==> config.mk <==
export PLATFORM = asap7
export DESIGN_NAME = dmem_arbiter_flat
export DESIGN_NICKNAME = d
export VERILOG_FILES = /design/src/rtl/dmem_arbiter_if.sv /design/src/rtl/dmem_arbiter.sv /design/src/flat_wrapper.sv
export SDC_FILE = /design/constraint.sdc
export NUM_CORES = 1
export LEC_CHECK = 0
export ABC_AREA = 1
export BUFFER_PORTS_ARGS = -buffer_cell BUFx2_ASAP7_75t_R
export CAP_MARGIN = 20
export CORE_MARGIN = 2
export CORE_UTILIZATION = 40
export CORNER = TC
export DETAILED_ROUTE_END_ITERATION = 8
export GPL_TIMING_DRIVEN = 0
export PLACE_DENSITY = 0.63
export SLEW_MARGIN = 10
export SYNTH_ARGS = -nofsm -noshare
export SYNTH_HDL_FRONTEND = slang
export SYNTH_SLANG_ARGS = --single-unit
==> constraint.sdc <==
# times in ps, capacitances in fF
create_clock -name clk -period 760 [get_ports clk]
set_input_delay 152 -clock clk [delete_from_list [all_inputs] [get_ports clk]]
set_output_delay 152 -clock clk [all_outputs]
set_load 0.5 [all_outputs]
==> src/rtl/dmem_arbiter_if.sv <==
`timescale 1ns/1ps
`default_nettype none
// +----------------------------------------------------------------------------+
// | Module      : dmem_arbiter_if                                              |
// | Description : Bus bundle between the two data-memory requesters (port 0 = |
// |               CPU load/store unit, port 1 = loader/debug), the arbiter and |
// |               the single-ported data memory.                               |
// | Ports       : reqN/weN/addrN/wdataN/ctrlN  requester -> arbiter           |
// |               gntN/rvalidN/rdataN/errN     arbiter -> requester           |
// |               mem_addr/mem_wdata/mem_ctrl/mem_wr  arbiter -> memory       |
// |               mem_rdata                    memory -> arbiter (comb.)      |
// | Modports    : slave  = arbiter view, master = requesters + memory view    |
// | Revision    : 1.0  initial release                                         |
// +----------------------------------------------------------------------------+
interface dmem_arbiter_if;
  // Port 0 (CPU load/store unit)
  logic        req0;
  logic        we0;
  logic [31:0] addr0;
  logic [31:0] wdata0;
  logic [2:0]  ctrl0;
  logic        gnt0;
  logic        rvalid0;
  logic [31:0] rdata0;
  logic        err0;

  // Port 1 (program loader / debug)
  logic        req1;
  logic        we1;
  logic [31:0] addr1;
  logic [31:0] wdata1;
  logic [2:0]  ctrl1;
  logic        gnt1;
  logic        rvalid1;
  logic [31:0] rdata1;
  logic        err1;

  // Shared memory port
  logic [31:0] mem_addr;
  logic [31:0] mem_wdata;
  logic [2:0]  mem_ctrl;
  logic        mem_wr;
  logic [31:0] mem_rdata;

  modport slave (
    input  req0, we0, addr0, wdata0, ctrl0,
    input  req1, we1, addr1, wdata1, ctrl1,
    input  mem_rdata,
    output gnt0, rvalid0, rdata0, err0,
    output gnt1, rvalid1, rdata1, err1,
    output mem_addr, mem_wdata, mem_ctrl, mem_wr
  );

  modport master (
    output req0, we0, addr0, wdata0, ctrl0,
    output req1, we1, addr1, wdata1, ctrl1,
    output mem_rdata,
    input  gnt0, rvalid0, rdata0, err0,
    input  gnt1, rvalid1, rdata1, err1,
    input  mem_addr, mem_wdata, mem_ctrl, mem_wr
  );
endinterface
`default_nettype wire

==> src/rtl/dmem_arbiter.sv <==
`timescale 1ns/1ps
`default_nettype none
// +----------------------------------------------------------------------------+
// | Module      : dmem_arbiter                                                 |
// | Description : Round-robin two-port arbiter and access sequencer in front  |
// |               of the byte-addressable RV32I data memory. Rejects illegal  |
// |               width codes, misaligned and out-of-range accesses before    |
// |               they reach memory; returns a registered one-cycle response. |
// | Ports       : clk  system clock (rising edge)                              |
// |               rst  asynchronous active-high reset                          |
// |               bus  dmem_arbiter_if.slave (requesters + memory port)       |
// | Revision    : 1.0  initial release                                         |
// +----------------------------------------------------------------------------+
module dmem_arbiter #(
  parameter int unsigned MEM_BYTES = 801
) (
  input logic           clk,
  input logic           rst,
  dmem_arbiter_if.slave bus
);

  localparam logic [2:0] C_CTRL_IDLE = 3'b111;

  typedef enum logic [1:0] {
    ST_IDLE   = 2'd0,
    ST_ACCESS = 2'd1,
    ST_RESP   = 2'd2
  } state_e;

  state_e      state_q, state_d;
  logic        last_q,  last_d;   // port granted most recently
  logic        port_q,  port_d;   // owner of the access in flight
  logic        we_q,    we_d;
  logic [31:0] addr_q,  addr_d;
  logic [31:0] wdata_q, wdata_d;
  logic [2:0]  ctrl_q,  ctrl_d;
  logic        bad_q,   bad_d;
  logic [31:0] rdata0_q, rdata0_d;
  logic [31:0] rdata1_q, rdata1_d;
  logic        err0_q,  err0_d;
  logic        err1_q,  err1_d;

  // Arbitration and request qualification (only consumed in IDLE)
  logic        w_winner;
  logic        w_sel_we;
  logic [31:0] w_sel_addr;
  logic [31:0] w_sel_wdata;
  logic [2:0]  w_sel_ctrl;
  logic [2:0]  w_size;
  logic        w_illegal;
  logic        w_misalign;
  logic [32:0] w_last_byte;
  logic        w_out_of_range;
  logic        w_bad;

  // A lone requester wins; with both requesting, the port not granted last
  // wins. last_q resets to 1 so port 0 is favoured after reset.
  always_comb begin
    w_winner = 1'b0;
    if (bus.req0 && bus.req1) begin
      w_winner = ~last_q;
    end else if (bus.req1) begin
      w_winner = 1'b1;
    end
  end

  always_comb begin
    w_sel_we    = w_winner ? bus.we1    : bus.we0;
    w_sel_addr  = w_winner ? bus.addr1  : bus.addr0;
    w_sel_wdata = w_winner ? bus.wdata1 : bus.wdata0;
    w_sel_ctrl  = w_winner ? bus.ctrl1  : bus.ctrl0;
  end

  // Access size in bytes; 0 marks a width code with no defined access.
  always_comb begin
    case (w_sel_ctrl)
      3'b000, 3'b100: w_size = 3'd1;
      3'b001, 3'b101: w_size = 3'd2;
      3'b010:         w_size = 3'd4;
      default:        w_size = 3'd0;
    endcase
  end

  always_comb begin
    // Unsigned variants exist for loads only.
    w_illegal   = (w_size == 3'd0) || (w_sel_we && w_sel_ctrl[2]);
    w_misalign  = ((w_size == 3'd2) && w_sel_addr[0]) ||
                  ((w_size == 3'd4) && (w_sel_addr[1:0] != 2'b00));
    // 33-bit sum so an access starting near 0xFFFFFFFF cannot wrap back into
    // range. For illegal codes size 0 underflows, which is harmless.
    w_last_byte    = {1'b0, w_sel_addr} + {30'd0, w_size} - 33'd1;
    w_out_of_range = (w_last_byte >= 33'(MEM_BYTES));
    w_bad          = w_illegal || w_misalign || w_out_of_range;
  end

  // State and datapath registers
  always_ff @(posedge clk or posedge rst) begin
    if (rst) begin
      state_q  <= ST_IDLE;
      last_q   <= 1'b1;
      port_q   <= 1'b0;
      we_q     <= 1'b0;
      addr_q   <= 32'd0;
      wdata_q  <= 32'd0;
      ctrl_q   <= C_CTRL_IDLE;
      bad_q    <= 1'b0;
      rdata0_q <= 32'd0;
      rdata1_q <= 32'd0;
      err0_q   <= 1'b0;
      err1_q   <= 1'b0;
    end else begin
      state_q  <= state_d;
      last_q   <= last_d;
      port_q   <= port_d;
      we_q     <= we_d;
      addr_q   <= addr_d;
      wdata_q  <= wdata_d;
      ctrl_q   <= ctrl_d;
      bad_q    <= bad_d;
      rdata0_q <= rdata0_d;
      rdata1_q <= rdata1_d;
      err0_q   <= err0_d;
      err1_q   <= err1_d;
    end
  end

  // Next-state and datapath update
  always_comb begin
    state_d  = state_q;
    last_d   = last_q;
    port_d   = port_q;
    we_d     = we_q;
    addr_d   = addr_q;
    wdata_d  = wdata_q;
    ctrl_d   = ctrl_q;
    bad_d    = bad_q;
    rdata0_d = rdata0_q;
    rdata1_d = rdata1_q;
    err0_d   = err0_q;
    err1_d   = err1_q;

    case (state_q)
      ST_IDLE: begin
        if (bus.req0 || bus.req1) begin
          state_d = ST_ACCESS;
          last_d  = w_winner;
          port_d  = w_winner;
          we_d    = w_sel_we;
          addr_d  = w_sel_addr;
          wdata_d = w_sel_wdata;
          ctrl_d  = w_sel_ctrl;
          bad_d   = w_bad;
        end
      end

      ST_ACCESS: begin
        state_d = ST_RESP;
        // Stores leave rdata untouched; errors clear it.
        if (port_q) begin
          err1_d = bad_q;
          if (bad_q) begin
            rdata1_d = 32'd0;
          end else if (!we_q) begin
            rdata1_d = bus.mem_rdata;
          end
        end else begin
          err0_d = bad_q;
          if (bad_q) begin
            rdata0_d = 32'd0;
          end else if (!we_q) begin
            rdata0_d = bus.mem_rdata;
          end
        end
      end

      ST_RESP: begin
        state_d = ST_IDLE;
      end

      default: begin
        state_d = ST_IDLE;
      end
    endcase
  end

  // Outputs decoded from registered state only, so they hold steady for the
  // whole ACCESS cycle and never depend combinationally on req*.
  always_comb begin
    bus.mem_addr  = 32'd0;
    bus.mem_wdata = 32'd0;
    bus.mem_ctrl  = C_CTRL_IDLE;
    bus.mem_wr    = 1'b0;
    bus.gnt0      = 1'b0;
    bus.gnt1      = 1'b0;
    bus.rvalid0   = 1'b0;
    bus.rvalid1   = 1'b0;

    if (state_q == ST_ACCESS) begin
      bus.gnt0 = ~port_q;
      bus.gnt1 = port_q;
      if (!bad_q) begin
        bus.mem_addr  = addr_q;
        bus.mem_wdata = wdata_q;
        bus.mem_ctrl  = ctrl_q;
        bus.mem_wr    = we_q;
      end
    end else if (state_q == ST_RESP) begin
      bus.rvalid0 = ~port_q;
      bus.rvalid1 = port_q;
    end
  end

  assign bus.rdata0 = rdata0_q;
  assign bus.rdata1 = rdata1_q;
  assign bus.err0   = err0_q;
  assign bus.err1   = err1_q;

endmodule
`default_nettype wire

==> src/flat_wrapper.sv <==
// flat-port wrapper written by rule: the top's interface ports become plain ports
module dmem_arbiter_flat 
#(
  parameter int unsigned MEM_BYTES = 801
)
  (clk, rst, bus_req0, bus_we0, bus_addr0, bus_wdata0, bus_ctrl0, bus_req1, bus_we1, bus_addr1, bus_wdata1, bus_ctrl1, bus_mem_rdata, bus_gnt0, bus_rvalid0, bus_rdata0, bus_err0, bus_gnt1, bus_rvalid1, bus_rdata1, bus_err1, bus_mem_addr, bus_mem_wdata, bus_mem_ctrl, bus_mem_wr);
  dmem_arbiter_if bus_i ();
  input logic clk;
  input logic rst;
  input wire logic [$bits(bus_i.req0)-1:0] bus_req0;
  input wire logic [$bits(bus_i.we0)-1:0] bus_we0;
  input wire logic [$bits(bus_i.addr0)-1:0] bus_addr0;
  input wire logic [$bits(bus_i.wdata0)-1:0] bus_wdata0;
  input wire logic [$bits(bus_i.ctrl0)-1:0] bus_ctrl0;
  input wire logic [$bits(bus_i.req1)-1:0] bus_req1;
  input wire logic [$bits(bus_i.we1)-1:0] bus_we1;
  input wire logic [$bits(bus_i.addr1)-1:0] bus_addr1;
  input wire logic [$bits(bus_i.wdata1)-1:0] bus_wdata1;
  input wire logic [$bits(bus_i.ctrl1)-1:0] bus_ctrl1;
  input wire logic [$bits(bus_i.mem_rdata)-1:0] bus_mem_rdata;
  output wire logic [$bits(bus_i.gnt0)-1:0] bus_gnt0;
  output wire logic [$bits(bus_i.rvalid0)-1:0] bus_rvalid0;
  output wire logic [$bits(bus_i.rdata0)-1:0] bus_rdata0;
  output wire logic [$bits(bus_i.err0)-1:0] bus_err0;
  output wire logic [$bits(bus_i.gnt1)-1:0] bus_gnt1;
  output wire logic [$bits(bus_i.rvalid1)-1:0] bus_rvalid1;
  output wire logic [$bits(bus_i.rdata1)-1:0] bus_rdata1;
  output wire logic [$bits(bus_i.err1)-1:0] bus_err1;
  output wire logic [$bits(bus_i.mem_addr)-1:0] bus_mem_addr;
  output wire logic [$bits(bus_i.mem_wdata)-1:0] bus_mem_wdata;
  output wire logic [$bits(bus_i.mem_ctrl)-1:0] bus_mem_ctrl;
  output wire logic [$bits(bus_i.mem_wr)-1:0] bus_mem_wr;
  assign bus_i.req0 = bus_req0;
  assign bus_i.we0 = bus_we0;
  assign bus_i.addr0 = bus_addr0;
  assign bus_i.wdata0 = bus_wdata0;
  assign bus_i.ctrl0 = bus_ctrl0;
  assign bus_i.req1 = bus_req1;
  assign bus_i.we1 = bus_we1;
  assign bus_i.addr1 = bus_addr1;
  assign bus_i.wdata1 = bus_wdata1;
  assign bus_i.ctrl1 = bus_ctrl1;
  assign bus_i.mem_rdata = bus_mem_rdata;
  assign bus_gnt0 = bus_i.gnt0;
  assign bus_rvalid0 = bus_i.rvalid0;
  assign bus_rdata0 = bus_i.rdata0;
  assign bus_err0 = bus_i.err0;
  assign bus_gnt1 = bus_i.gnt1;
  assign bus_rvalid1 = bus_i.rvalid1;
  assign bus_rdata1 = bus_i.rdata1;
  assign bus_err1 = bus_i.err1;
  assign bus_mem_addr = bus_i.mem_addr;
  assign bus_mem_wdata = bus_i.mem_wdata;
  assign bus_mem_ctrl = bus_i.mem_ctrl;
  assign bus_mem_wr = bus_i.mem_wr;
  dmem_arbiter #(.MEM_BYTES(MEM_BYTES)) u_core (.clk(clk), .rst(rst), .bus(bus_i));
endmodule
==> flow_metrics.py, run 1 <==
metrics = {
    "floorplan": {
        "coreArea_um2": 352,
        "io_pins": 310,
        "start_util_pct": 40.9,
        "fp.dieH_um": 23.0,
        "die_area_um2": 528,
        "die_x_um": 23.0,
        "rows": 69,
    },
    "timing": {
        "max_freq_mhz": 1890,
        "setup_tns_ps": 0,
        "finalCritPeriodShare_pct": 69.8,
        "finalClockSkew_ps": 5.05,
        "rsz0062_at_grt": "no",
        "slew_headroom_pct": 74.7,
        "worst_slack_ps": 230,
        "setup_viol": 0,
        "tightest_slew_ps": 80.9,
        "min_period_ps": 530,
        "whs_ps": 69.3,
        "slew_violations": 0,
        "hold_viol": 0,
    },
    "setup_path": {
        "crit_fanout": 10,
        "cp.arrival_ps": 589,
        "cpLargestDelayFamily": "compound AO/OA/AOI/OAI gates",
        "crit_top_cell": "OAI21x1",
        "endpoint_kind": "register",
        "cp_num_buf_inv": 4,
        "worstSetupStartpointType": "input pin",
        "cp.required_ps": 818,
        "worstSetupPathType": "input pin to register",
        "path_cells": "BUFx2, INVx2, OAI21x1, BUFx2, OAI21x1, INVx2, OAI21x1, XOR2x2, NAND2x1, OAI21x1, AOI21x1, OAI21x1, AOI21x1, XOR2x2, NOR3x1, NAND3x1, NOR2x1, AOI21x1",
        "r2r_slack_ps": 248,
        "crit_slowest_cell": "XOR2x2",
        "slowest_delay_ps": 49,
    },
    "global_routing": {
        "grt_first_pass_wirelength_um": 6440,
        "grt_overflow": 0,
        "grt_max_degree": 41,
        "grt_pass1_vias": 10900,
        "grt_usage_pct": 9.70,
    },
    "route": {
        "dr_wl_m4_um": 484,
        "drcViolationCount": 0,
        "m2Wirelength_um": 1560,
        "drt_iter0_drc": 272,
        "vias_per_cell": 6.60,
        "drt-total-wl_um": 4370,
        "dr.pass1.iters": 4,
        "m3_length_um": 2070,
        "ant_nets": 0,
        "via_count": 12100,
        "wl_per_cell_um": 2.38,
    },
    "outcome": {
        "outcome": "completed",
    },
    "synth": {
        "synthesis.area_um2": 144,
        "synth.area.top_cells": "DFFASRHQNx1, AO21x1, AND3x1, INVx1, NOR2x1",
        "netlist-cell-type-count": 31,
        "synth.top_cell.area_share_pct": 36.6,
        "ys_ff_latch": 139,
        "syn_inst": 1212,
        "synth_warnings": 1,
        "avgSynthCellArea_um2": 0.119,
        "synth_top_cell_by_area": "DFFASRHQNx1",
        "synth_seq_area_share_pct": 36.6,
    },
    "placement": {
        "dp_cells": 1800,
        "hpwlAfterDp_um": 3680,
        "finalWeightedCongestion": 0.592,
        "pre_cts_ws_ps": 147,
        "place.port_buffers": 309,
    },
    "worst_hold_path": {
        "hp-class": "register to register",
    },
    "layout": {
        "syn_to_final_growth_pct": 27.7,
        "regArea_um2": 52.7,
        "final_cells": 1832,
        "drive_above_1_share_pct": 35.7,
        "num-fill-cells": 2024,
        "antenna_cells_inserted": 0,
        "multi_input_area_um2": 76.0,
        "finalNetCount": 1853,
    },
    "power_and_ir_drop": {
        "ir_drop_v": 0.00193,
        "power_w": 0.00109,
        "pwr_density_cell_nw_per_um2": 5940,
        "power_leakage_nw": 140,
    },
    "clocking": {
        "cts_tree": "done",
        "cts_setup_buffers": 0,
        "clockBufferDepth": 2,
        "cts_resized": 0,
        "clk_root_buffer_cell": "BUFx4",
        "cts_buffers": 17,
        "clock_latency_ps": 84,
        "clock_sinks": 139,
        "clkTransAtPathRegs_ps": 18,
        "cts_max_level": 4,
        "postCtsHoldBufs": 0,
    },
    "flow_run": {
        "maxCapViolations": 0,
    },
}
[Yosys cell counts]
cell type / n
INVx1: 229
AO21x1: 180
AND3x1: 143
DFFASRHQNx1: 139
NOR2x1: 89
AND2x2: 76
OA21x2: 62
BUFx2: 59
AOI21x1: 57
NAND2x1: 55
XOR2x2: 33
OAI21x1: 32
NAND3x1: 9
XNOR2x2: 8
NOR3x1: 6
INVx2: 5
OR2x2: 5
NAND2x2: 4
OR3x1: 4
BUFx3: 3
AO221x1: 2
BUFx6f: 2
OA211x2: 2
AND4x1: 1
AO22x1: 1
AOI211x1: 1
AOI221x1: 1
BUFx4f: 1
OR4x1: 1
TIEHIx1: 1
XOR2x1: 1
[registers in the layout (all words and copies together), names as in the netlist]
register and cells:
u_core.addr_q 32, u_core.bus.err1 1, u_core.state_q 2, u_core.bad_q 1, u_core.ctrl_q 3, u_core.we_q 1, u_core.bus.rdata1 32, u_core.bus.err0 1
u_core.port_q 1, u_core.last_q 1, u_core.wdata_q 32, u_core.bus.rdata0 32
[per-layer routing]
metal  up-vias  part of all wire, %  global-route usage, %
M7           -                    0                      0
M6           0                    0                      0
M5           0                  5.9                   3.53
M4         209                   11                   3.91
M3         780                   47                   19.5
M2        6444                   36                   20.5
M1        4659                    -                      -
[layout make-up]
| class | count | area share, % |
|---|---|---|
| Timing Repair Buffer | 312 | 12.9 |
| Buffer | 65 | 2.70 |
| Inverter | 234 | 5.63 |
| Tie cell | 139 | 3.31 |
| Sequential cell | 139 | 28.6 |
| Tap cell | 138 | 2.19 |
| Clock inverter | 14 | 1.40 |
| Clock buffer | 18 | 1.93 |
| Multi-Input combinational cell | 773 | 41.3 |
[where the power goes]
group          internal [W]  switching, W
combinational      0.000253      0.000341
sequential         0.000262     0.0000232
clock              0.000109      0.000105
total              0.000624      0.000469
[worst min-delay path, stage by stage (launching register included)]
cell	delay [ps]
DFFASRHQNx1	53
INVx1	10
AO21x1	21
[worst paths after layout]
kind,start,end,cells past startpoint
setup reg to reg,u_core.last_q,u_core.bad_q,16
hold reg to reg,u_core.bus.rdata1[6],u_core.bus.rdata1[6],2
setup / recovery,bus_req0,u_core.bad_q,18
hold / removal,u_core.bus.rdata1[6],u_core.bus.rdata1[6],2
min in group asynchronous,rst,u_core.wdata_q[10],2
max in group asynchronous,rst,u_core.ctrl_q[0],5
[cell families after synthesis]
kind of cell | count (synthesis) | share of synthesized area [%]
other | 1 | 0.0304
XOR/XNOR | 42 | 4.69
buffers and inverters | 299 | 10.6
AO/OA/AOI/OAI | 338 | 23.3
flip-flops | 139 | 36.6
AND/OR/NAND/NOR | 393 | 24.8
[metrics by stage]
| step | cell area [um2] | util, % |
|---|---|---|
| floorplan | 150 | - |
| global placement | 177 | 50.1 |
| detailed placement | 178 | 50.5 |
| CTS | 184 | 52.2 |
| global route | 184 | 52.2 |
| finish | 184 | 52.2 |
[layout by cell type, fill, tap and decap left out, drive strengths merged]
master and instances:
DFFASRHQN 139, NAND3 9, AOI21 57, XOR2 34, CKINVDC 5, NAND2 59
AOI221 1, NOR3 6, OR4 1, AO21 180, INV 243, AO221 2
NOR2 89, OAI21 32, AOI211 1, TIEHI 139, OR2 5, AND2 76
AND3 143, OR3 4, BUF 395, OA211 2, XNOR2 8, AND4 1
AO22 1, OA21 62
Note: power is estimated with default switching activity, not from simulation.
==> inputs of run 2 (changes only) <==
ABC_AREA = 0   (was 1)
PLACE_DENSITY = 0.62   (was 0.63)
clock period = 503 ps   (was 760 ps; I/O delays follow)
==> flow_metrics.py, run 2 <==
metrics = {
    "setup_path": {
        "startpoint": "u_core.last_q",
        "cp.arrival_ps": 599,
        "reg2reg_from": "u_core.last_q",
        "cp.required_ps": 580,
        "endpoint_kind": "register",
        "worstSetupStartpointType": "register",
        "worstSetupPathType": "register to register",
        "crit_fanout": 9,
    },
    "timing": {
        "slew_violations": 0,
        "setup_tns_ps": -19.3,
        "finalClockSkew_ps": 5.02,
        "rsz0062_at_grt": "yes",
        "min_period_ps": 522,
        "finalCritPeriodShare_pct": 104,
        "hold_viol": 0,
        "worst_slack_ps": -19.3,
        "setup_viol": 1,
        "max_freq_mhz": 1910,
        "tightest_slew_ps": 112,
        "slew_headroom_pct": 65.0,
    },
    "synth": {
        "syn_inst": 1266,
        "synth_seq_area_share_pct": 32.9,
        "avgSynthCellArea_um2": 0.126,
        "synth_top_cell_by_area": "DFFASRHQNx1",
        "ys_ff_latch": 139,
        "synth_warnings": 1,
        "synthesis.area_um2": 160,
        "synth.top_cell.area_share_pct": 32.9,
        "yosysMostFrequentCell": "NOR2x1",
        "synth_async_sr_flop_share_pct": 100,
        "synth_top_flop_cell": "DFFASRHQNx1",
        "netlist-cell-type-count": 40,
        "synth_commonest_cells": "NOR2x1, AO21x1, DFFASRHQNx1",
        "synth.area.top_cells": "DFFASRHQNx1, NOR2x1, AO21x1, NAND2x1, OA211x2",
    },
    "route": {
        "wl_per_cell_um": 2.63,
        "dr.pass1.iters": 4,
        "via_count": 13900,
        "vias_per_cell": 7.26,
        "m3_length_um": 2360,
        "drt_iter0_drc": 268,
        "drt-total-wl_um": 5050,
        "drcViolationCount": 0,
        "ant_nets": 0,
        "m2Wirelength_um": 1830,
        "dr_wl_m4_um": 605,
    },
    "layout": {
        "antenna_cells_inserted": 0,
        "finalNetCount": 1931,
        "final_cell_mix": "BUFx2, NOR2x1, DFFASRHQNx1, TIEHIx1, AO21x1",
        "final_common_cell": "BUFx2",
        "drive_above_1_share_pct": 41.8,
        "syn_to_final_growth_pct": 26.9,
    },
    "floorplan": {
        "io_pins": 310,
        "die_area_um2": 576,
        "die_x_um": 24.0,
        "rows": 73,
        "coreArea_um2": 393,
        "start_util_pct": 40.7,
        "fp.dieH_um": 24.0,
    },
    "clocking": {
        "clkTransAtPathRegs_ps": 15,
        "cts_buffers": 17,
        "clk_root_buffer_cell": "BUFx4",
        "clock_sinks": 139,
        "cts_tree": "done",
        "clockBufferDepth": 2,
        "clock_latency_ps": 86,
        "cts_max_level": 4,
    },
    "global_routing": {
        "grt_max_degree": 55,
        "grt_usage_pct": 10.1,
        "grt_first_pass_wirelength_um": 7420,
        "grt_pass1_vias": 12300,
        "grt_overflow": 0,
    },
    "outcome": {
        "outcome": "finished, violations left",
        "violations": "setup timing",
    },
    "placement": {
        "finalWeightedCongestion": 0.593,
        "hpwlAfterDp_um": 4180,
        "place.port_buffers": 308,
    },
    "power_and_ir_drop": {
        "power_w": 0.00161,
        "ir_drop_v": 0.00251,
        "power_leakage_nw": 163,
        "pwr_density_cell_nw_per_um2": 7920,
    },
    "flow_run": {
        "maxCapViolations": 0,
    },
    "worst_hold_path": {
        "hp-class": "input pin to asynchronous set/reset pin",
    },
}
[run 2: cell types whose count changed after synthesis, moves of 16 or more]
| cell | previous run | this run |
|---|---|---|
| XOR2x2 | 33 | 4 |
| NOR2x1 | 89 | 149 |
| NAND2x1 | 55 | 109 |
| OAI21x1 | 32 | 16 |
| OR4x1 | 1 | 20 |
| INVx1 | 229 | 122 |
| XNOR2x2 | 8 | 31 |
| OA211x2 | 2 | 78 |
| AND3x1 | 143 | 31 |
| OR3x1 | 4 | 26 |
| AO32x1 | 0 | 19 |
| AO21x1 | 180 | 140 |
| AOI21x1 | 57 | 74 |
[run 2: routing by layer]
metal | vias to the layer above | global-route usage [%] | part of all wire [%]
M2 | 7583 | 21.9 | 36
M6 | 0 | 0 | 0
M3 | 925 | 19.7 | 47
M5 | 0 | 3.34 | 5.0
M4 | 185 | 4.74 | 12
M7 | - | 0 | 0
M1 | 5225 | - | -
[run 2: kinds of logic after synthesis]
family          Yosys count  share of synthesized area [%]
compound gates          428                           30.0
simple gates            451                           25.6
flops                   139                           32.9
xor+xnor                 36                           3.62
buf+inv                 211                           7.75
other cells               1                         0.0273
[run 2: timing repair]
item | 4_1_cts | 5_1_grt
cloned | 1 | 3
pin swaps | 8 | 26
setup buffers | 4 | 19
gates resized for setup | 13 | 23
setup endpoints to repair | 1 | 1
hold buffers | 0 | 0
[run 2: worst paths after layout]
path	to	slack, ps	cells after the start
worst max register to register	u_core.bad_q	-19	14
max in group asynchronous	u_core.wdata_q[15]	343	4
min in group clk	u_core.last_q	50	3
worst min-delay path	u_core.bus.rdata0[7]	26	2
worst min register to register	u_core.wdata_q[26]	59	1
worst max-delay path	u_core.bad_q	-19	14
[run 2: critical path: stages, from the launching register on]
cell and delay [ps]:
DFFASRHQNx1 69, BUFx6f 28, INVx6 8, AO21x2 38, BUFx3 32, AO21x1 23, BUFx3 25, OR4x1 51
OR3x1 33, OA211x2 41, NAND2x1 17, XNOR2x2 36, OR4x1 36, OR5x1 44, OA31x2 27
[run 2: cell type report]
cell class              instances  area (um2)
fillers                      2233         190
multi-input cells             915        95.3
flip-flops and latches        139        52.7
repair buffers                337        25.8
plain buffers                  86        8.24
tie cells                     139        6.08
inverters                     124        5.67
clock buffers                  27        4.77
well taps                     146        4.26
clock inverters                 4       0.335
[run 2: report_power, final]
| part | switching (W) | leakage [nW] | internal, W |
|---|---|---|---|
| clock | 0.000126 | 7.26 | 0.000193 |
| sequential | 0.0000795 | 22.9 | 0.000396 |
| combinational | 0.000446 | 133 | 0.000369 |
| total | 0.000651 | 163 | 0.000958 |
[run 2: per-stage QoR]
step	util [%]	instances	hold slack, ps	area (um2)	worst slack [ps]
6_report	51.7	1917	26.5	203	-19.3
5_1_grt	51.7	1917	24.5	203	-26.8
4_1_cts	51.0	1895	26.8	200	-19.6
3_5_place_dp	49.5	1860	60.0	195	-57.0
3_3_place_gp	49.3	1858	59.5	194	-55.4
2_1_floorplan	-	1404	58.2	167	-0.658
==> inputs of run 3 (changes only) <==
CELL_PAD_IN_SITES_DETAIL_PLACEMENT = 1   (was unset)
CELL_PAD_IN_SITES_GLOBAL_PLACEMENT = 2   (was unset)
CORE_UTILIZATION = 35   (was 40)
PLACE_DENSITY = 0.81   (was 0.62)
==> flow_metrics.py, run 3 (synthesis gave the netlist of run 2 again) <==
metrics = {
    "placement": {
        "pre_cts_ws_ps": -60.5,
        "finalWeightedCongestion": 0.575,
        "place.port_buffers": 308,
        "hpwlAfterDp_um": 4500,
        "placement.cell_area_um2": 195,
    },
    "floorplan": {
        "die_x_um": 25.4,
        "die_area_um2": 644,
        "io_pins": 310,
        "rows": 78,
        "coreArea_um2": 449,
        "start_util_pct": 35.6,
        "fp.dieH_um": 25.4,
    },
    "worst_hold_path": {
        "hp-class": "input pin to asynchronous set/reset pin",
    },
    "flow_run": {
        "maxCapViolations": 0,
    },
    "setup_path": {
        "cp_num_buf_inv": 4,
        "endpoint": "u_core.bad_q",
        "reg2reg_from": "u_core.last_q",
        "worstSetupPathType": "register to register",
        "cp.arrival_ps": 592,
        "worstSetupStartpointType": "register",
        "startpoint": "u_core.last_q",
        "cp_num_cells": 14,
        "cp.required_ps": 572,
        "crit_slowest_cell": "DFFASRHQNx1",
        "path_cells": "BUFx6f, INVx6, AO21x2, BUFx4f, AO21x1, BUFx3, OR4x1, AND3x1, AO32x1, OR4x1, OR5x1, OR5x1, OR5x1, OA31x2",
        "endpoint_kind": "register",
        "rr_endpoint": "u_core.bad_q",
        "crit_fanout": 10,
        "cpLargestDelayFamily": "simple AND/OR/NAND/NOR gates",
        "crit_top_cell": "OR5x1",
        "r2r_cells": 14,
        "r2r_slack_ps": -20,
        "slowest_delay_ps": 63,
    },
    "power_and_ir_drop": {
        "ir_drop_v": 0.00415,
        "power_w": 0.00171,
        "p_int_w": 0.00103,
        "power_frac_seq_pct": 28.0,
        "pwr-share-comb_pct": 47.4,
        "clkPwrFrac_pct": 24.7,
        "power_leakage_nw": 164,
        "power.switching_w": 0.000679,
        "pwr_density_cell_nw_per_um2": 8370,
        "switching_share_pct": 39.8,
    },
    "outcome": {
        "outcome": "finished, violations left",
        "violations": "setup timing",
    },
    "layout": {
        "antenna_cells_inserted": 0,
        "finalNetCount": 1921,
        "final_cell_mix": "BUFx2, NOR2x1, DFFASRHQNx1, TIEHIx1, AO21x1",
        "final_common_cell": "BUFx2",
        "syn_to_final_growth_pct": 27.4,
        "stdcell_area_um2": 204,
        "drive_above_1_share_pct": 41.4,
    },
    "clocking": {
        "clkTransAtPathRegs_ps": 13,
        "cts_buffers": 17,
        "clk_root_buffer_cell": "BUFx8",
        "clockBufferDepth": 2,
        "postCtsHoldBufs": 0,
        "cts_tree": "done",
        "clock_sinks": 139,
        "cts_max_level": 4,
        "clock_latency_ps": 79,
    },
    "timing": {
        "slew_headroom_pct": 68.5,
        "tightest_slew_ps": 101,
        "worst_slack_ps": -20.5,
        "max_freq_mhz": 1910,
        "slew_violations": 0,
        "min_period_ps": 523,
        "finalClockSkew_ps": 6.36,
        "finalCritPeriodShare_pct": 104,
        "rsz0062_at_grt": "yes",
        "whs_ps": 37.4,
        "setup_viol": 1,
        "setup_tns_ps": -20.5,
        "hold_viol": 0,
    },
    "route": {
        "via_count": 13900,
        "drt_iter0_drc": 220,
        "ant_nets": 0,
        "drcViolationCount": 0,
        "drt-total-wl_um": 5420,
        "vias_per_cell": 7.27,
        "wl_per_cell_um": 2.82,
        "dr.pass1.iters": 3,
    },
    "global_routing": {
        "grt_first_pass_wirelength_um": 7910,
        "use_m4_pct": 3.37,
        "use_m2_pct": 21.5,
        "grt_busiest_layer": "M2",
        "grt_pass1_vias": 13100,
        "grt_overflow": 0,
        "grt_usage_pct": 9.82,
        "grt_use_m3_pct": 19.7,
        "grt_max_degree": 64,
    },
}
## run 3: cell count changes in the layout (fill, tap and decap cells not counted), sizes merged
cell,before,now
BUF,450,436
INV,128,132
## run 3: worst min path at each step
stage                                   from               endpoint  slack [ps]  cells past startpoint
final                                    rst  u_core.bus.rdata1[26]          37                      2
after floorplan            u_core.wdata_q[0]      u_core.wdata_q[0]          58                      1
after CTS                                rst     u_core.wdata_q[11]          36                      2
after global placement    u_core.wdata_q[17]     u_core.wdata_q[17]          60                      1
after global routing                     rst  u_core.bus.rdata1[26]          34                      2
after detailed placement  u_core.wdata_q[10]     u_core.wdata_q[10]          60                      1
## run 3: final cells by class
class / count / area (um2)
Multi-Input combinational cell: 915 / 95.1
Inverter: 124 / 5.67
Clock inverter: 8 / 0.714
Buffer: 86 / 7.98
Tap cell: 156 / 4.55
Timing Repair Buffer: 327 / 24.8
Clock buffer: 23 / 6.28
Fill cell: 3150 / 245
Sequential cell: 139 / 52.7
Tie cell: 139 / 6.08
## run 3: power groups by stage
stage	clock [W]	combinational (W)	sequential, W
floorplan	0	0.000652	0.000474
global placement	0	0.000779	0.000483
detailed placement	0	0.000788	0.000483
CTS	0.000424	0.000809	0.000478
global route	0.000436	0.000848	0.000484
finish	0.000420	0.000808	0.000477
## run 3: metal layers
metal  share of wire (%)  routed length, um  vias up
M7                     0                  0        -
M6                     0                  0        6
M5                   5.4                290        6
M4                   9.1                492      198
M3                    47               2560      790
M2                    38               2070     7729
M1                     -                  -     5207
## run 3: timing repair
action / CTS / global route
pin swaps: 21 / 10
setup endpoints to repair: 1 / 1
setup buffers: 13 / 1
resized for setup: 27 / 2
gates cloned: 3 / 0
## run 3: through the flow
stage | utilization (%) | cells
floorplan | - | 1404
global placement | 43.2 | 1868
detailed placement | 43.3 | 1870
CTS | 45.3 | 1916
global route | 45.4 | 1917
finish | 45.4 | 1917
